$ cat config.mk
export PLATFORM = asap7
export DESIGN_NAME = branch_ctrl
export DESIGN_NICKNAME = d
export VERILOG_FILES = /design/src/rtl/branch_ctrl_pkg.sv /design/src/rtl/branch_ctrl_ret_stack.sv /design/src/rtl/branch_ctrl.sv
export SDC_FILE = /design/constraint.sdc
export NUM_CORES = 1
export LEC_CHECK = 0
export BUFFER_PORTS_ARGS = -buffer_cell BUFx2_ASAP7_75t_R
export CORE_MARGIN = 1.5
export CORE_UTILIZATION = 50
export CORNER = TC
export DETAILED_ROUTE_END_ITERATION = 10
export PLACE_DENSITY_LB_ADDON = 0.25
export SYNTH_ARGS = -nofsm -noshare
export SYNTH_HDL_FRONTEND = slang
export SYNTH_HIERARCHICAL = 1
export SYNTH_MINIMUM_KEEP_SIZE = 0
export SYNTH_SLANG_ARGS = --single-unit
$ cat constraint.sdc
# times in ps, capacitances in fF
create_clock -name clk -period 335 [get_ports clk]
set_input_delay 33.5 -clock clk [delete_from_list [all_inputs] [get_ports clk]]
set_output_delay 33.5 -clock clk [all_outputs]
set_load 0.5 [all_outputs]
$ cat src/rtl/branch_ctrl_pkg.sv
// Shared encodings for the branch controller: opcodes, JCC conditions, flag bit
// positions and FSM states.
package branch_ctrl_pkg;

    localparam logic [2:0] OpNop  = 3'd0;
    localparam logic [2:0] OpJmp  = 3'd1;
    localparam logic [2:0] OpJcc  = 3'd2;
    localparam logic [2:0] OpCall = 3'd3;
    localparam logic [2:0] OpRet  = 3'd4;
    localparam logic [2:0] OpHlt  = 3'd5;

    localparam logic [2:0] CondAlways = 3'd0;
    localparam logic [2:0] CondC      = 3'd1;
    localparam logic [2:0] CondNc     = 3'd2;
    localparam logic [2:0] CondZ      = 3'd3;
    localparam logic [2:0] CondNz     = 3'd4;
    localparam logic [2:0] CondS      = 3'd5;
    localparam logic [2:0] CondNs     = 3'd6;
    localparam logic [2:0] CondNever  = 3'd7;

    localparam int unsigned FlagC = 0;
    localparam int unsigned FlagZ = 1;
    localparam int unsigned FlagS = 2;

    typedef enum logic [1:0] {
        StRun   = 2'd0,
        StFlush = 2'd1,
        StHalt  = 2'd2
    } state_e;

endpackage

$ cat src/rtl/branch_ctrl_ret_stack.sv
// Return-address LIFO holding up to DEPTH program counter values.
// Push when full and pop when empty are ignored; the caller flags those cases.
module branch_ctrl_ret_stack #(
    parameter int unsigned AW    = 8,
    parameter int unsigned DEPTH = 4
) (
    input  logic          clk,
    input  logic          rst_n,
    input  logic          i_push,
    input  logic          i_pop,
    input  logic [AW-1:0] i_push_data,
    output logic [AW-1:0] o_pop_data,
    output logic          o_full,
    output logic          o_empty
);

    localparam int unsigned IW = $clog2(DEPTH);
    localparam int unsigned CW = $clog2(DEPTH + 1);

    logic [AW-1:0] r_mem [DEPTH];
    logic [CW-1:0] r_cnt;
    logic [IW-1:0] w_top_idx;

    // Index arithmetic wraps in IW bits, so a full stack still points at the last entry.
    assign w_top_idx  = r_cnt[IW-1:0] - IW'(1);
    assign o_pop_data = r_mem[w_top_idx];
    assign o_full     = (r_cnt == CW'(DEPTH));
    assign o_empty    = (r_cnt == '0);

    always_ff @(posedge clk or negedge rst_n) begin
        if (!rst_n) begin
            r_cnt <= '0;
            for (int i = 0; i < int'(DEPTH); i++) begin
                r_mem[i] <= '0;
            end
        end else if (i_push && !o_full) begin
            r_mem[r_cnt[IW-1:0]] <= i_push_data;
            r_cnt                <= r_cnt + CW'(1);
        end else if (i_pop && !o_empty) begin
            r_cnt <= r_cnt - CW'(1);
        end
    end

endmodule

$ cat src/rtl/branch_ctrl.sv
// Program counter and branch resolution against the registered ALU flags, with a
// return-address stack and a RUN/FLUSH/HALT sequencer.
module branch_ctrl
    import branch_ctrl_pkg::*;
#(
    parameter int unsigned AW    = 8,
    parameter int unsigned DEPTH = 4
) (
    input  logic          clk,
    input  logic          rst_n,
    input  logic          en,
    input  logic [2:0]    op,
    input  logic [2:0]    cond,
    input  logic [AW-1:0] target,
    input  logic [2:0]    f,
    output logic [AW-1:0] pc,
    output logic          taken,
    output logic          flush,
    output logic          halted,
    output logic          stk_ovf,
    output logic          stk_unf
);

    function automatic logic cond_true(input logic [2:0] c, input logic [2:0] fl);
        logic res;
        case (c)
            CondAlways: res = 1'b1;
            CondC:      res = fl[FlagC];
            CondNc:     res = !fl[FlagC];
            CondZ:      res = fl[FlagZ];
            CondNz:     res = !fl[FlagZ];
            CondS:      res = fl[FlagS];
            CondNs:     res = !fl[FlagS];
            CondNever:  res = 1'b0;
            default:    res = 1'b0;
        endcase
        return res;
    endfunction

    state_e        r_state, w_state_d;
    logic [AW-1:0] r_pc, w_pc_d, w_pc_inc;
    logic          r_taken, w_taken_d;
    logic          r_ovf, w_ovf_d;
    logic          r_unf, w_unf_d;
    logic          w_push, w_pop;
    logic [AW-1:0] w_pop_data;
    logic          w_full, w_empty;

    assign w_pc_inc = r_pc + AW'(1);

    branch_ctrl_ret_stack #(
        .AW    (AW),
        .DEPTH (DEPTH)
    ) u_ret_stack (
        .clk         (clk),
        .rst_n       (rst_n),
        .i_push      (w_push),
        .i_pop       (w_pop),
        .i_push_data (w_pc_inc),
        .o_pop_data  (w_pop_data),
        .o_full      (w_full),
        .o_empty     (w_empty)
    );

    always_comb begin
        w_state_d = r_state;
        w_pc_d    = r_pc;
        w_taken_d = 1'b0;
        w_ovf_d   = r_ovf;
        w_unf_d   = r_unf;
        w_push    = 1'b0;
        w_pop     = 1'b0;
        if (en) begin
            case (r_state)
                StRun: begin
                    case (op)
                        OpJmp: begin
                            w_pc_d    = target;
                            w_taken_d = 1'b1;
                            w_state_d = StFlush;
                        end
                        OpJcc: begin
                            if (cond_true(cond, f)) begin
                                w_pc_d    = target;
                                w_taken_d = 1'b1;
                                w_state_d = StFlush;
                            end else begin
                                w_pc_d = w_pc_inc;
                            end
                        end
                        OpCall: begin
                            if (!w_full) begin
                                w_push    = 1'b1;
                                w_pc_d    = target;
                                w_taken_d = 1'b1;
                                w_state_d = StFlush;
                            end else begin
                                w_ovf_d = 1'b1;
                                w_pc_d  = w_pc_inc;
                            end
                        end
                        OpRet: begin
                            if (!w_empty) begin
                                w_pop     = 1'b1;
                                w_pc_d    = w_pop_data;
                                w_taken_d = 1'b1;
                                w_state_d = StFlush;
                            end else begin
                                w_unf_d = 1'b1;
                                w_pc_d  = w_pc_inc;
                            end
                        end
                        OpHlt:   w_state_d = StHalt;
                        default: w_pc_d = w_pc_inc;
                    endcase
                end
                StFlush: w_state_d = StRun;
                StHalt:  w_state_d = StHalt;
                default: w_state_d = StRun;
            endcase
        end
    end

    always_ff @(posedge clk or negedge rst_n) begin
        if (!rst_n) begin
            r_state <= StRun;
            r_pc    <= '0;
            r_taken <= 1'b0;
            r_ovf   <= 1'b0;
            r_unf   <= 1'b0;
        end else begin
            r_state <= w_state_d;
            r_pc    <= w_pc_d;
            r_taken <= w_taken_d;
            r_ovf   <= w_ovf_d;
            r_unf   <= w_unf_d;
        end
    end

    assign pc      = r_pc;
    assign taken   = r_taken;
    assign flush   = (r_state == StFlush);
    assign halted  = (r_state == StHalt);
    assign stk_ovf = r_ovf;
    assign stk_unf = r_unf;

endmodule

$ cat asap7_excerpts/config.mk
# Some lines of asap7/config.mk
# The design's config.mk overrides what is set with ?=.
export DONT_USE_CELLS          = *x1p*_ASAP7* *xp*_ASAP7*
export DONT_USE_CELLS          += SDF* ICG*
export MIN_ROUTING_LAYER       ?= M2
export MIN_CLK_ROUTING_LAYER   ?= M4
export MAX_ROUTING_LAYER       ?= M7
$ cat asap7_excerpts/tech.lef
# Some lines of asap7/lef/asap7_tech_1x_201209.lef
LAYER M2
  TYPE ROUTING ;
  DIRECTION HORIZONTAL ;
  WIDTH 0.018 ;
  PITCH 0.045 0.036 ;
END M2
LAYER M3
  TYPE ROUTING ;
  DIRECTION VERTICAL ;
  PITCH 0.036 ;
  WIDTH 0.018 ;
END M3
LAYER M4
  TYPE ROUTING ;
  DIRECTION HORIZONTAL ;
  PITCH 0.048 ;
  WIDTH 0.024 ;
END M4
LAYER M5
  TYPE ROUTING ;
  DIRECTION VERTICAL ;
  PITCH 0.048 ;
  WIDTH 0.024 ;
END M5
LAYER M6
  TYPE ROUTING ;
  DIRECTION HORIZONTAL ;
  PITCH 0.064 ;
  WIDTH 0.032 ;
END M6
LAYER M7
  TYPE ROUTING ;
  DIRECTION VERTICAL ;
  PITCH 0.064 ;
  WIDTH 0.032 ;
  TYPE ROUTING ;
  DIRECTION VERTICAL ;
END M7
# Some lines of asap7/lef/asap7sc7p5t_28_R_1x_220121a.lef
SITE asap7sc7p5t
  CLASS CORE ;
  SIZE 0.054 BY 0.270 ;
END asap7sc7p5t
$ cat asap7_excerpts/setRC.tcl
# Some lines of asap7/setRC.tcl
# kohm/um and fF/um, for estimates until the routed wires are extracted.
set_layer_rc -layer M2 -resistance 4.62311E-02 -capacitance 1.84542E-01
set_layer_rc -layer M3 -resistance 3.63251E-02 -capacitance 1.53955E-01
set_layer_rc -layer M4 -resistance 2.03083E-02 -capacitance 1.89434E-01
set_layer_rc -layer M5 -resistance 1.93005E-02 -capacitance 1.71593E-01
set_layer_rc -layer M6 -resistance 1.18619E-02 -capacitance 1.76146E-01
set_layer_rc -layer M7 -resistance 1.25311E-02 -capacitance 1.47030E-01
set_wire_rc -signal -resistance 3.23151E-02 -capacitance 1.73323E-01
set_wire_rc -clock -resistance 5.13971E-02 -capacitance 1.44549E-01
$ cat asap7_excerpts/cells.lib
/* An excerpt, not the whole library; the values are those that the flow read. It holds, for a
   selection of cell families, the type with the most total area after synthesis of the first run.
   It also covers part of the worst setup path after layout of the first run. Some of that path's
   arcs have their delay table, with only the index points near the path's slews and loads. Where
   several tables fit an arc's edges, the slowest sets its delay; tables that set no delay on this
   path are left out. All files have the units and conditions of the first. Everything else is left
   out. */
/* asap7/lib/NLDM/asap7sc7p5t_AO_RVT_TT_nldm_211120.lib.gz */
library (asap7sc7p5t_AO_RVT_TT_nldm_211120) {
  delay_model : table_lookup;
  capacitive_load_unit (1,ff);
  leakage_power_unit : "1pW";
  time_unit : "1ps";
  voltage_unit : "1V";
  input_threshold_pct_fall : 50;
  input_threshold_pct_rise : 50;
  nom_temperature : 25;
  nom_voltage : 0.7;
  output_threshold_pct_fall : 50;
  output_threshold_pct_rise : 50;
  slew_lower_threshold_pct_fall : 10;
  slew_lower_threshold_pct_rise : 10;
  slew_upper_threshold_pct_fall : 90;
  slew_upper_threshold_pct_rise : 90;
  operating_conditions (PVT_0P7V_25C) {
    process : 1;
    temperature : 25;
    voltage : 0.7;
  }
  lu_table_template (delay_template_7x7_x1) {
    variable_1 : input_net_transition;
    variable_2 : total_output_net_capacitance;
  }
  cell (AO21x1_ASAP7_75t_R) {
    area : 0.08748;
    leakage_power () {
      value : 121.333;
    }
    pin (Y) {
      direction : output;
      function : "(A1 * A2) + (B)";
    }
    pin (A1) {
      direction : input;
      capacitance : 0.556025;
    }
    pin (A2) {
      direction : input;
      capacitance : 0.57002;
    }
    pin (B) {
      direction : input;
      capacitance : 0.570737;
    }
  }
  cell (AO221x2_ASAP7_75t_R) {
    area : 0.16038;
    pin (Y) {
      direction : output;
      function : "(A1 * A2) + (B1 * B2) + (C)";
      timing () {
        related_pin : "B1";
        timing_sense : positive_unate;
        timing_type : combinational;
        when : "(A1 * !A2 * B2 * !C)";
        cell_fall (delay_template_7x7_x1) {
          index_1 ("10, 20, 40");
          index_2 ("1.44, 2.88");
          values ( \
            "34.7645, 38.9003", \
            "37.4379, 41.5755", \
            "43.5168, 47.6555" \
          );
        }
      }
    }
    pin (A1) {
      direction : input;
      capacitance : 0.47135;
    }
    pin (A2) {
      direction : input;
      capacitance : 0.437134;
    }
    pin (B1) {
      direction : input;
      capacitance : 0.517559;
    }
    pin (B2) {
      direction : input;
      capacitance : 0.484716;
    }
    pin (C) {
      direction : input;
      capacitance : 0.481283;
    }
  }
}
/* asap7/lib/NLDM/asap7sc7p5t_INVBUF_RVT_TT_nldm_220122.lib.gz */
library (asap7sc7p5t_INVBUF_RVT_TT_nldm_211120) {
  cell (INVx1_ASAP7_75t_R) {
    area : 0.04374;
    leakage_power () {
      value : 51.1588;
    }
    pin (Y) {
      direction : output;
      function : "!A";
    }
    pin (A) {
      direction : input;
      capacitance : 0.619928;
    }
  }
}
/* asap7/lib/NLDM/asap7sc7p5t_OA_RVT_TT_nldm_211120.lib.gz */
library (asap7sc7p5t_OA_RVT_TT_nldm_211120) {
  lu_table_template (delay_template_7x7_x1) {
    variable_1 : input_net_transition;
    variable_2 : total_output_net_capacitance;
  }
  cell (OA211x2_ASAP7_75t_R) {
    area : 0.11664;
    leakage_power () {
      value : 158.446;
    }
    pin (Y) {
      direction : output;
      function : "(A1 * B * C) + (A2 * B * C)";
      timing () {
        related_pin : "B";
        timing_sense : positive_unate;
        timing_type : combinational;
        when : "(A1 * A2 * C)";
        cell_fall (delay_template_7x7_x1) {
          index_1 ("5, 10, 20");
          index_2 ("1.44, 2.88, 5.76, 11.52");
          values ( \
            "35.09, 39.0991, 45.5272, 56.2338", \
            "36.8354, 40.8781, 47.2683, 57.9714", \
            "40.1358, 44.159, 50.5925, 61.3056" \
          );
        }
      }
    }
    pin (A1) {
      direction : input;
      capacitance : 0.488092;
    }
    pin (A2) {
      direction : input;
      capacitance : 0.516908;
    }
    pin (B) {
      direction : input;
      capacitance : 0.393812;
    }
    pin (C) {
      direction : input;
      capacitance : 0.404454;
    }
  }
}
/* asap7/lib/NLDM/asap7sc7p5t_SEQ_RVT_TT_nldm_220123.lib */
library (asap7sc7p5t_SEQ_RVT_TT_nldm_220123) {
  lu_table_template (delay_template_7x7) {
    variable_1 : input_net_transition;
    variable_2 : total_output_net_capacitance;
  }
  cell (DFFASRHQNx1_ASAP7_75t_R) {
    area : 0.37908;
    leakage_power () {
      value : 288.555;
    }
    pin (QN) {
      direction : output;
      function : "IQN";
      timing () {
        related_pin : "CLK";
        timing_sense : non_unate;
        timing_type : rising_edge;
        cell_fall (delay_template_7x7) {
          index_1 ("20, 40, 80");
          index_2 ("1.44, 2.88, 5.76, 11.52");
          values ( \
            "63.2169, 72.3062, 85.7377, 107.359", \
            "68.8819, 77.9739, 91.4094, 113.046", \
            "77.1001, 86.1947, 99.6339, 121.274" \
          );
        }
      }
    }
    pin (CLK) {
      direction : input;
      capacitance : 0.462899;
    }
    pin (D) {
      direction : input;
      capacitance : 0.561679;
    }
    pin (RESETN) {
      direction : input;
      capacitance : 0.73979;
    }
    pin (SETN) {
      direction : input;
      capacitance : 1.07945;
    }
    ff (IQN,IQNN) {
      clear : "!SETN";
      clocked_on : "CLK";
      next_state : "!D";
      preset : "!RESETN";
    }
  }
}
/* asap7/lib/NLDM/asap7sc7p5t_SIMPLE_RVT_TT_nldm_211120.lib.gz */
library (asap7sc7p5t_SIMPLE_RVT_TT_nldm_211120) {
  lu_table_template (delay_template_7x7_x1) {
    variable_1 : input_net_transition;
    variable_2 : total_output_net_capacitance;
  }
  cell (AND4x1_ASAP7_75t_R) {
    area : 0.10206;
    leakage_power () {
      value : 92.1278;
    }
    pin (Y) {
      direction : output;
      function : "(A * B * C * D)";
    }
    pin (A) {
      direction : input;
      capacitance : 0.59462;
    }
    pin (B) {
      direction : input;
      capacitance : 0.552521;
    }
    pin (C) {
      direction : input;
      capacitance : 0.549304;
    }
    pin (D) {
      direction : input;
      capacitance : 0.567779;
    }
  }
  cell (NAND2x1_ASAP7_75t_R) {
    area : 0.08748;
    pin (Y) {
      direction : output;
      function : "(!A) + (!B)";
      timing () {
        related_pin : "B";
        timing_sense : negative_unate;
        timing_type : combinational;
        cell_rise (delay_template_7x7_x1) {
          index_1 ("40, 80");
          index_2 ("1.44, 2.88");
          values ( \
            "22.5123, 29.8862", \
            "30.6965, 40.686" \
          );
        }
      }
    }
    pin (A) {
      direction : input;
      capacitance : 0.990183;
    }
    pin (B) {
      direction : input;
      capacitance : 0.990331;
    }
  }
  cell (NOR2x1_ASAP7_75t_R) {
    area : 0.08748;
    pin (Y) {
      direction : output;
      function : "(!A * !B)";
      timing () {
        related_pin : "B";
        timing_sense : negative_unate;
        timing_type : combinational;
        cell_fall (delay_template_7x7_x1) {
          index_1 ("10, 20, 40, 80");
          index_2 ("0.72, 1.44, 2.88");
          values ( \
            "9.06089, 11.5417, 16.4448", \
            "11.6821, 14.8341, 19.867", \
            "15.2783, 19.5744, 26.2043", \
            "20.1884, 25.9605, 35.1044" \
          );
        }
      }
    }
    pin (A) {
      direction : input;
      capacitance : 1.00136;
    }
    pin (B) {
      direction : input;
      capacitance : 1.01718;
    }
  }
  cell (OR3x1_ASAP7_75t_R) {
    area : 0.08748;
    pin (Y) {
      direction : output;
      function : "(A) + (B) + (C)";
      timing () {
        related_pin : "C";
        timing_sense : positive_unate;
        timing_type : combinational;
        cell_fall (delay_template_7x7_x1) {
          index_1 ("5, 10, 20");
          index_2 ("1.44, 2.88");
          values ( \
            "31.5357, 37.4773", \
            "32.6708, 38.621", \
            "34.7543, 40.6799" \
          );
        }
      }
    }
    pin (A) {
      direction : input;
      capacitance : 0.591509;
    }
    pin (B) {
      direction : input;
      capacitance : 0.553062;
    }
    pin (C) {
      direction : input;
      capacitance : 0.553348;
    }
  }
}
Yosys cells after proc, flatten, opt, wreduce, memory -nomap -nowiden
Index checks and enable logic that the tools add are counted. Widths: inputs -> output; s select.

Logic and storage cells: 88. Register bits: 48.

Bitwise logic cells: 3. Reductions and logical operators: 16. Mux-type cells: 33. Eq/ne operators: 19. Order comparisons: 3. Add/sub/neg operators: 4.

Operator list (count): $mux 8 (6); $pmux 8 s5 (1); $bwmux 32 (1); $eq 3x3->1 const B (7); $bmux 8 s2 (1); $demux 8 s2 (1); $mux 1 (14); $eq 3x2->1 const B (4); $pmux 2 s5 (1); $ne 3x3->1 const B (3); $add 8x1->8 const B (1); $pmux 1 s8 (1); $reduce_and 4->1 (2); $eq 3x1->1 const B (2); $ge 3x3->1 const B (2); $logic_not 3->1 (2); $mux 2 (3); $mux 3 (2); $ne 6x1->1 const B (1); $not 2->3 (2); $logic_not 1->1 (5); $reduce_and 5->1 (1); $pmux 1 s4 (1); $pmux 2 s2 (1); 11 further kinds (13).

Logic depth before layout (Yosys ltp)
Gate-level depths: netlist of the first run.

Depth after elaboration: 9. Depth in mapped cells: 11. Mapped depth without buffers: 7.

Hierarchy
The synthesis of the first run kept the hierarchy.

By module, submodules not included: branch_ctrl_ret_stack (times used 1, cells each 206, sequential area each 13.268 µm², area an instance 28.533 µm²); branch_ctrl (times used 1, cells each 120, sequential area each 4.928 µm², area an instance 14.944 µm²).

Least setup slack after synthesis of the first run
OpenSTA, ideal clock, no wires.

Path type: flip-flop to flip-flop. Start: register u_ret_stack.r_cnt[0]. End: register u_ret_stack.r_cnt[1]. Setup time: 8.5 ps. Stages on the path, launching flop included: 11. Required time: 326.5 ps. Arrival time: 333.5 ps. Path slack: -7.0 ps. Path through: DFFASRHQNx1 BUFx2 BUFx2 AND3x1 INVx1 AND4x1 BUFx2 AND2x2 INVx1 OR4x1 OA211x2.

Word-level cells in the longest chain between the ends: 7. Elaborated cells between the ends (all ways): 19.

RTL lines: start, declared (line branch_ctrl_ret_stack.sv:21) `logic [CW-1:0] r_cnt;`; start signal, assigned (line branch_ctrl_ret_stack.sv:38) `r_cnt <= r_cnt + CW'(1);`; start signal, assigned (line branch_ctrl_ret_stack.sv:40) `r_cnt <= r_cnt - CW'(1);`; $logic_not 3->1 (line branch_ctrl_ret_stack.sv:28) `assign o_empty = (r_cnt == '0);`; via w_empty (line branch_ctrl.sv:47) `logic w_full, w_empty;`; $mux 1 (line branch_ctrl.sv:103) `if (!w_empty) begin`; $mux 1 (line branch_ctrl.sv:76) `case (op)`; $mux 1 (line branch_ctrl.sv:74) `case (r_state)`; $mux 1 (line branch_ctrl.sv:73) `if (en) begin`; via w_pop (line branch_ctrl.sv:45) `logic w_push, w_pop;`; $logic_and 1x1->1 (line branch_ctrl_ret_stack.sv:39) `end else if (i_pop && !o_empty) begin`; $reduce_bool 2->1 (no line).

The timed path passes the listed nets, and every way through them passes these cells. The select of a mux whose other input is x is not followed. A chain may end at the register's enable or synchronous reset.

Final worst setup path of the first run
Start: register u_ret_stack.r_cnt[1]. End: register r_pc[6], in the netlist pc[6].

Elaborated cells between the ends (all ways): 10.

RTL lines: $eq 3x3->1 (line branch_ctrl_ret_stack.sv:27) `assign o_full = (r_cnt == CW'(DEPTH));`; via w_full (line branch_ctrl.sv:47); $mux 8 (line branch_ctrl.sv:92) `if (!w_full) begin`; $pmux 8 s5 (line branch_ctrl.sv:76); end signal, assigned (line branch_ctrl.sv:133) `r_pc <= w_pc_d;`; end, declared (line branch_ctrl.sv:41) `logic [AW-1:0] r_pc, w_pc_d, w_pc_inc;`.

The timed path passes the listed nets, and every way through them passes these cells. The select of a mux whose other input is x is not followed.

The excerpt's cells in the synthesized netlist of the first run
Cells by type: DFFASRHQNx1 (count 48, area 18.196 µm²); AO21x1 (count 46, area 4.024 µm²); AND4x1 (count 22, area 2.245 µm²); INVx1 (count 50, area 2.187 µm²); OA211x2 (count 13, area 1.516 µm²); NAND2x1 (count 17, area 1.487 µm²); NOR2x1 (count 17, area 1.487 µm²); OR3x1 (count 4, area 0.350 µm²); AO221x2 (count 1, area 0.160 µm²); types not in the excerpt (28) (count 108, area 11.824 µm²); all cells (count 326, area 43.478 µm²).

Worst setup path after layout of the first run, arc by arc
Extracted parasitics: loads include the wires, and delays are computed at the effective capacitance, not at the whole load.

Path type: flip-flop to flip-flop. Clock arrival at the launching flip-flop: 54.5 ps.

Arc by arc: DFFASRHQNx1 (arc CLK->QN, edge in and out rise->fall, input wire delay 0.0 ps, input slew 38.7 ps, load 3.70 fF, arc delay 81.3 ps); NAND2x1 (arc B->Y, edge in and out fall->rise, input wire delay 0.2 ps, input slew 44.7 ps, load 1.71 fF, arc delay 24.9 ps); NOR2x1 (arc B->Y, edge in and out rise->fall, input wire delay 0.1 ps, input slew 27.4 ps, load 1.84 fF, arc delay 18.1 ps); AND2x2 (arc B->Y, edge in and out fall->fall, input wire delay 0.1 ps, input slew 27.9 ps, load 0.71 fF, arc delay 25.3 ps); OR3x1 (arc C->Y, edge in and out fall->fall, input wire delay 0.1 ps, input slew 7.8 ps, load 1.83 fF, arc delay 33.7 ps); OA211x2 (arc B->Y, edge in and out fall->fall, input wire delay 0.1 ps, input slew 19.8 ps, load 6.50 fF, arc delay 51.4 ps); AO221x2 (arc B1->Y, edge in and out fall->fall, input wire delay 0.9 ps, input slew 33.9 ps, load 0.63 fF, arc delay 39.3 ps); OA211x2 (arc B->Y, edge in and out fall->fall, input wire delay 0.1 ps, input slew 12.3 ps, load 0.64 fF, arc delay 35.4 ps).

Arrival time: 365.5 ps. Required time: 389.4 ps. Path slack: 23.9 ps.

==> metrics.cfg, run 1 <==
[cts]
cts_buffer_depth=2
cts-root-buf=BUFx2
cts_sinks=48
cts_tree=built
clk_latency_ps=56
cts_buffers=5
cts_max_level=2
clk_pin_slew_ps=43

[synth]
syn_area_per_cell_um2=0.133
netlist.area_leader.share_pct=41.9
ys_types=37
ys_async_sr_fraction_pct=100
ys_top_cells_by_area=DFFASRHQNx1 (42%), AO21x1 (9.3%), AND4x1 (5.2%), INVx1 (5.0%), OA211x2 (3.5%)
netlist_area_um2=43.5
seq_area_frac_synth_pct=41.9
yosys.area.top_type=DFFASRHQNx1
yosysWarnings=33
ys_ff_latch=48
synthCells=326
ys.flop_type=DFFASRHQNx1

[global_route]
grt_overflow=0
grt_start_max_net_pins=49
track_usage_pct=6.92
grt_pass1_wl_um=1390
grt_pass1_vias=2850

[route]
postRouteAntennaNets=0
num_vias=3222
totalWireLength_um=854
routedWlPerCell_um=1.81
vias_per_cell=6.83
drtIter0Drc=93
drc=0
drt_pass1_iterations=4

[critical_path]
required_ps=389
reg2reg_from=u_ret_stack/r_cnt[1]
critPathArrivalTime_ps=365
cp-end-kind=register
crit_fanout=7
worst_r2r_path_depth=7
slowest_stage=DFFASRHQNx1
cp_common_cell=OA211x2
path_class=reg2reg
regToRegSetupSlack_ps=24
worst_setup_path_start_kind=register
crit_chain=NAND2x1, NOR2x1, AND2x2, OR3x1, OA211x2, AO221x2, OA211x2
r2r_end=pc[6]
slowest_delay_ps=81

[placed_design]
post-place-ws_ps=28.7
hpwl_um=636
io_buffers=32
dpl.cell_count=460
gp_congestion=0.530
placed_area_um2=48.6

[floorplanning]
fp.dieH_um=12.3
die-area_um2=152
core_um2=85.3
start_util_pct=51.0
rows=34
io_pins=33
die_x_um=12.3

[timing]
skew_ps=6.52
fin_crit_sh_pct=92.9
post-route-min-period_ps=311
setup_violations=0
holdWs_ps=6.00
fin_ws_ps=23.9
fmaxAchievable_ghz=3.21
rsz0062_at_grt=false
tns_ps=0
worst_slew_pin_slew_ps=225
hold_viol_final=0
drv_slew=0
slew_headroom_pct=29.8

[power_and_ir_drop]
p_switching_mw=0.334
intPower_mw=0.509
vdd_drop_max_mv=5.30
power_density_nw_per_um2=17000
sw_frac_of_total_pct=39.6
clkPwrFrac_pct=9.8
seq_power_share_pct=36.3
comb_power_share_pct=53.9
p_leak_nw=33.4

[flow_run]
maxCapViolCount=0

[final_layout]
drive_above_1_share_pct=29.2
regArea_um2=18.2
final_common_cell=INVx1
final_cell_mix=INVx1 (50), DFFASRHQNx1 (48), TIEHIx1 (48)
multi_input_area_um2=20.5
design_area_um2=49.6
antenna_cells=0
area_delta_synth_final_pct=14.1
nFillCells=471
layoutNonFillerInstCount=472
nets=424

[run_status]
status=finished, final reports clean

[min_path]
hp-class=in2async

[area by class of cell]
class                      count  share of cell area [%]
timing repair buffer          48                    7.73
sequential                    48                    36.7
tap                           68                    4.00
inverter                      52                    4.67
multi-input combinational    201                    41.4
clock buffer                   7                    1.29
tie                           48                    4.23
[timing repair]
item                      CTS  global route
hold buffers                4             1
setup buffers               0             0
hold endpoints to repair    4             2
gates resized for setup     0             0
[power groups by stage]
stage          Clock [mW]  Combinational (mW)  Sequential [mW]
4_1_cts            0.0827               0.453            0.306
5_1_grt            0.0876               0.476            0.310
3_3_place_gp            0               0.448            0.312
3_5_place_dp            0               0.450            0.313
6_report           0.0822               0.454            0.306
2_1_floorplan           0               0.388            0.310
[layer usage]
| layer | wire, um | vias to the layer above | track usage, % |
|---|---|---|---|
| M7 | 0 | - | 0 |
| M6 | 0 | 0 | 0 |
| M3 | 431 | 184 | 14.4 |
| M4 | 73 | 31 | 1.50 |
| M5 | 32 | 0 | 1.68 |
| M1 | - | 1225 | - |
| M2 | 316 | 1782 | 16.0 |
[stage by stage]
stage | total power [mW] | util, %
floorplan | 0.699 | -
global placement | 0.761 | 57.0
detailed placement | 0.763 | 57.0
CTS | 0.842 | 58.1
global route | 0.874 | 58.2
finish | 0.842 | 58.2
[worst max-delay path, delay by kind of cell (launching register included)]
| kind | cells | cell delay, ps |
|---|---|---|
| compound gates | 3 | 126 |
| flops | 1 | 81 |
| simple gates | 4 | 102 |
[cell usage after synthesis (all sizes together) (6+ instances only)]
library cell   n
AND2          11
NAND2         17
BUF           23
INV           52
AND4          22
DFFASRHQN     48
OA211         13
NOR2          17
OR4           12
OA21          14
AO21          56
OR3            6
AO221          6
[registers in the layout (all words and copies together), names as in the netlist]
signal,cells
stk_ovf,1
r_state,2
pc,8
u_ret_stack/r_mem,32
u_ret_stack/r_cnt,3
taken,1
stk_unf,1
[logic make-up (layout without fill, tap and decap cells)]
logic type	Yosys count	in the layout	share of synthesized area [%]
compound gates	100	100	24.2
xor+xnor	6	6	2.25
buf+inv	75	107	10.7
flops	48	48	41.9
other cells	2	48	0.201
simple gates	95	95	20.8
[how the worst max path moves through the flow]
stage | end | cells past startpoint | start | slack, ps
global route | pc[6] | 7 | u_ret_stack/r_cnt[1] | 12
floorplan | pc[6] | 10 | u_ret_stack/r_cnt[1] | 1
global placement | pc[6] | 6 | u_ret_stack/r_cnt[0] | 33
CTS | pc[6] | 7 | u_ret_stack/r_cnt[1] | 24
detailed placement | pc[6] | 7 | u_ret_stack/r_cnt[1] | 29
finish | pc[6] | 7 | u_ret_stack/r_cnt[1] | 24
No activity file was read; power rests on OpenSTA's default activity.
==> inputs of run 2 (changes only) <==
--- a/config.mk
+++ b/config.mk
@@ -6,8 +6,10 @@
 export NUM_CORES = 1
 export LEC_CHECK = 0
 export BUFFER_PORTS_ARGS = -buffer_cell BUFx2_ASAP7_75t_R
+export CELL_PAD_IN_SITES_DETAIL_PLACEMENT = 2
+export CELL_PAD_IN_SITES_GLOBAL_PLACEMENT = 2
 export CORE_MARGIN = 1.5
-export CORE_UTILIZATION = 50
+export CORE_UTILIZATION = 36
 export CORNER = TC
 export DETAILED_ROUTE_END_ITERATION = 10
 export PLACE_DENSITY_LB_ADDON = 0.25
==> run 2 against run 1 <==
- die area rose by 29%
- global-route usage is 0.42 points lower
- maximum frequency fell by 0.81%
- register-to-register slack worse by 3 ps
- clock skew is 1.7 ps lower
- combinational power is 2% higher
- core utilization is 16 points lower
- cell area rose by 1.1%
- critical endpoint unchanged
- total power grew 3.0%
- critical path depth fell by 1
==> metrics.cfg, run 2 (same netlist as run 1, synthesis figures left out) <==
[placed_design]
hpwl_um=763
io_buffers=32
gp_congestion=0.524

[route]
drc=0
vias_per_cell=6.70
postRouteAntennaNets=0
drt_pass1_iterations=3
totalWireLength_um=1030
drtIter0Drc=80
routedWlPerCell_um=2.11
num_vias=3255

[critical_path]
crit_fanout=54
path_class=reg2reg
slowest_stage=DFFASRHQNx1
crit_chain=BUFx6f, OA211x2, AO21x1, AO21x1, AO221x2, OA211x2
critPathArrivalTime_ps=368
reg2reg_from=u_ret_stack/r_cnt[1]
slowest_delay_ps=75
required_ps=389
worst_r2r_path_depth=6
regToRegSetupSlack_ps=21
crit_family=compound AO/OA/AOI/OAI gates
worst-path-buf-inv=1
worst_setup_path_start_kind=register
cp-end-kind=register
r2r_end=pc[6]

[min_path]
hp-class=in2reg
hold_start=target[4]
holdPathEnd=pc[4]
hold_depth=4

[cts]
cts_setup_buffers=0
cts_tree=built
ctsHoldBuffers=4
cts_buffer_depth=2
clk_pin_slew_ps=28
cts_buffers=5
cts_max_level=2
clk_latency_ps=59
cts-root-buf=BUFx4
cts_resized=0
cts_sinks=48

[timing]
skew_ps=4.83
worst_slew_pin_slew_ps=221
hold_viol_final=0
rsz0062_at_grt=false
setup_violations=0
drv_slew=0
holdWs_ps=10.5
post-route-min-period_ps=314
fmaxAchievable_ghz=3.19
fin_crit_sh_pct=93.6
slew_headroom_pct=30.9
tns_ps=0

[run_status]
status=finished, final reports clean

[global_route]
grt_start_max_net_pins=55
track_usage_pct=6.50
grt_pass1_vias=3204
grt_overflow=0
grt_pass1_wl_um=1650

[floorplanning]
io_pins=33
die_x_um=14.0
start_util_pct=36.7
fp.dieH_um=14.0
core_um2=118
die-area_um2=196
rows=40

[flow_run]
maxCapViolCount=0

[final_layout]
antenna_cells=0
drive_above_1_share_pct=29.6
final_cell_mix=INVx1 (50), DFFASRHQNx1 (48), TIEHIx1 (48)
nets=426
final_common_cell=INVx1
nFillCells=785
regMostFlops=u_ret_stack/r_mem
area_delta_synth_final_pct=15.4
largest_reg_flops=32

[power_and_ir_drop]
vdd_drop_max_mv=8.82
power_density_nw_per_um2=17300
p_leak_nw=33.6

==> run 2: cell types whose count changed in the layout (fill, tap and decap cells not counted), sizes merged <==
cell,previous run,this run
BUF,55,56
INV,52,53
==> run 2: area by class of cell <==
cell class | instances | area, um2 | share of cell area, %
Clock buffer | 6 | 0.714 | 1.42
Timing Repair Buffer | 50 | 3.89 | 7.76
Inverter | 52 | 2.32 | 4.62
Sequential cell | 48 | 18.2 | 36.3
Tap cell | 80 | 2.33 | 4.65
Clock inverter | 1 | 0.0875 | 0.174
Tie cell | 48 | 2.10 | 4.18
Multi-Input combinational cell | 201 | 20.5 | 40.9
==> run 2: worst max path at each step <==
| stage | slack, ps | endpoint | depth (start not counted) | from |
|---|---|---|---|---|
| floorplan | 1 | pc[6] | 10 | u_ret_stack/r_cnt[1] |
| global placement | 32 | pc[6] | 7 | u_ret_stack/r_cnt[0] |
| detailed placement | 30 | pc[6] | 7 | u_ret_stack/r_cnt[0] |
| CTS | 27 | pc[6] | 7 | u_ret_stack/r_cnt[0] |
| global route | 15 | pc[6] | 7 | u_ret_stack/r_cnt[0] |
| finish | 21 | pc[6] | 6 | u_ret_stack/r_cnt[1] |
==> run 2: where the power goes <==
part	switching (mW)	internal, mW	total, mW	leakage, nW
Combinational	0.241	0.220	0.462	24.4
Clock	0.0558	0.0412	0.0970	1.01
Sequential	0.0484	0.260	0.309	8.18
==> run 2: worst reg2reg max path: cells and delay by family, from the launching register on <==
family | cells | stage delay, ps
AO/OA/AOI/OAI | 5 | 196
buffers and inverters | 1 | 39
flip-flops | 1 | 75
==> run 2: through the flow <==
step	instance area, um2	setup slack (ps)	std cells	utilization (%)	power [mW]
detailed placement	49.0	29.7	474	41.4	0.776
global placement	49.0	31.7	474	41.4	0.772
CTS	50.1	26.6	485	42.3	0.872
global route	50.2	14.9	486	42.4	0.906
floorplan	45.5	1.13	372	-	0.699
finish	50.2	21.4	486	42.4	0.867
==> run 2: routing by layer <==
layer	routed length, um	GRT usage (%)
M7	0	0
M6	0	0
M5	34	1.56
M4	38	1.40
M3	517	13.7
M2	436	14.8
==> inputs of run 3 (changes only) <==
--- a/config.mk
+++ b/config.mk
@@ -5,13 +5,11 @@
 export SDC_FILE = /design/constraint.sdc
 export NUM_CORES = 1
 export LEC_CHECK = 0
-export BUFFER_PORTS_ARGS = -buffer_cell BUFx2_ASAP7_75t_R
-export CELL_PAD_IN_SITES_DETAIL_PLACEMENT = 2
-export CELL_PAD_IN_SITES_GLOBAL_PLACEMENT = 2
-export CORE_MARGIN = 1.5
-export CORE_UTILIZATION = 36
+export CORE_MARGIN = 1.2
+export CORE_UTILIZATION = 50
 export CORNER = TC
 export DETAILED_ROUTE_END_ITERATION = 10
+export DONT_BUFFER_PORTS = 1
 export PLACE_DENSITY_LB_ADDON = 0.25
 export SYNTH_ARGS = -nofsm -noshare
 export SYNTH_HDL_FRONTEND = slang
==> run 3 against run 2 <==
- non-clock buffer count shrank 20
- core utilization grew 16 points
- sequential share of layout area grew 1.5 points
- global-route usage grew 1.2 points
- largest cell class unchanged
- count of clock-buffer cells in the layout grew 1
- register-to-register slack is essentially flat
- combinational power shrank 5.2%
- setup slack lost 0.50 ps
- clock power shrank 15%
- sequential power is essentially flat
==> metrics.cfg, run 3 (same netlist as run 1, synthesis figures left out) <==
[floorplanning]
die-area_um2=137
core_um2=82.3
io_pins=33
fp.dieH_um=11.7
rows=33
start_util_pct=52.8
die_x_um=11.7

[final_layout]
antenna_cells=0
layoutNonFillerInstCount=452
drive_above_1_share_pct=25.9
largest_reg_flops=32
regMostFlops=u_ret_stack/r_mem
nets=406
multi_input_area_um2=20.5
final_common_cell=INVx1
nFillCells=470
area_delta_synth_final_pct=10.7
final_cell_mix=INVx1 (50), DFFASRHQNx1 (48), TIEHIx1 (48)
regArea_um2=18.2
design_area_um2=48.1

[critical_path]
startpoint=u_ret_stack/r_cnt[0]
regToRegSetupSlack_ps=21
r2r_end=pc[2]
reg2reg_from=u_ret_stack/r_cnt[0]
crit_fanout=20
worst_setup_path_start_kind=register
critPathArrivalTime_ps=352
slowest_delay_ps=79
worst_r2r_path_depth=9
crit_family=buffers and inverters
crit_chain=BUFx3, INVx1, BUFx3, OA211x2, AO21x1, AO21x1, AOI221x1, BUFx2, AOI21x1
cp-end-kind=register
worst-path-buf-inv=4
required_ps=373
slowest_stage=DFFASRHQNx1
path_class=reg2reg

[cts]
cts_setup_buffers=0
cts_buffer_depth=2
cts_tree=built
ctsHoldBuffers=16
cts_sinks=48
clk_pin_slew_ps=40
cts_buffers=5
clk_latency_ps=56
cts_resized=0
cts-root-buf=BUFx2
cts_max_level=2

[global_route]
grt_overflow=0
grt_pass1_wl_um=1370
grt_pass1_vias=2807
track_usage_pct=7.74
grt_start_max_net_pins=55

[route]
drc=0
totalWireLength_um=868
vias_per_cell=7.07
num_vias=3195
postRouteAntennaNets=0
routedWlPerCell_um=1.92
drt_pass1_iterations=3
drtIter0Drc=61

[min_path]
holdPathEnd=stk_unf
hp-class=in2reg
hold_depth=2
hold_start=en

[timing]
holdWs_ps=3.11
fmaxAchievable_ghz=3.18
worst_slew_pin_slew_ps=208
fin_crit_sh_pct=93.8
drv_slew=0
slew_headroom_pct=35.0
tns_ps=0
setup_violations=0
skew_ps=6.03
post-route-min-period_ps=314
hold_viol_final=0
rsz0062_at_grt=false

[power_and_ir_drop]
p_leak_nw=31.9
power_density_nw_per_um2=17200
vdd_drop_max_mv=4.91

[placed_design]
hpwl_um=630
placed_area_um2=46.2
io_buffers=0
gp_congestion=0.578
dpl.cell_count=427

[run_status]
status=finished, final reports clean

[flow_run]
maxCapViolCount=0

run 3: cell count changes in the layout (fill, tap and decap cells not counted), sizes merged:
cell  delta
INV      -1
BUF     -19
run 3: power breakdown:
group	internal [mW]	total, mW	switching [mW]
Sequential	0.259	0.307	0.0474
Clock	0.0307	0.0828	0.0521
Combinational	0.205	0.438	0.233
run 3: how the worst max path moves through the flow:
stage | slack [ps] | cells past startpoint | endpoint
final | 21 | 9 | pc[2]
after global routing | 9 | 9 | pc[2]
after CTS | 22 | 9 | pc[2]
after detailed placement | 34 | 7 | pc[6]
after global placement | 36 | 7 | pc[6]
after floorplan | 1 | 10 | pc[6]
run 3: per-stage QoR:
step / power (mW) / utilization [%] / worst slack (ps)
2_1_floorplan: 0.699 / - / 1.13
3_3_place_gp: 0.734 / 56.1 / 35.5
3_5_place_dp: 0.739 / 56.1 / 33.6
4_1_cts: 0.828 / 58.3 / 22.0
5_1_grt: 0.860 / 58.5 / 8.80
6_report: 0.828 / 58.5 / 20.9
run 3: per-layer routing:
layer | up-vias | routed length [um] | global-route usage (%)
M7 | - | 0 | 0
M6 | 0 | 0 | 0
M5 | 0 | 36 | 2.02
M4 | 32 | 80 | 1.84
M3 | 206 | 424 | 15.9
M2 | 1769 | 326 | 17.9
M1 | 1188 | - | -
run 3: cell type report:
cell class	instances	share of cell area, %
well taps	66	4.00
inverters	52	4.82
flip-flops and latches	48	37.8
clock buffers	7	1.33
repair buffers	30	5.03
multi-input cells	201	42.7
tie cells	48	4.36
run 3: worst reg2reg max path, delay by kind of cell, from the launching register on:
kind	cells	stage delay, ps
buf+inv	4	126
flops	1	79
compound gates	5	93
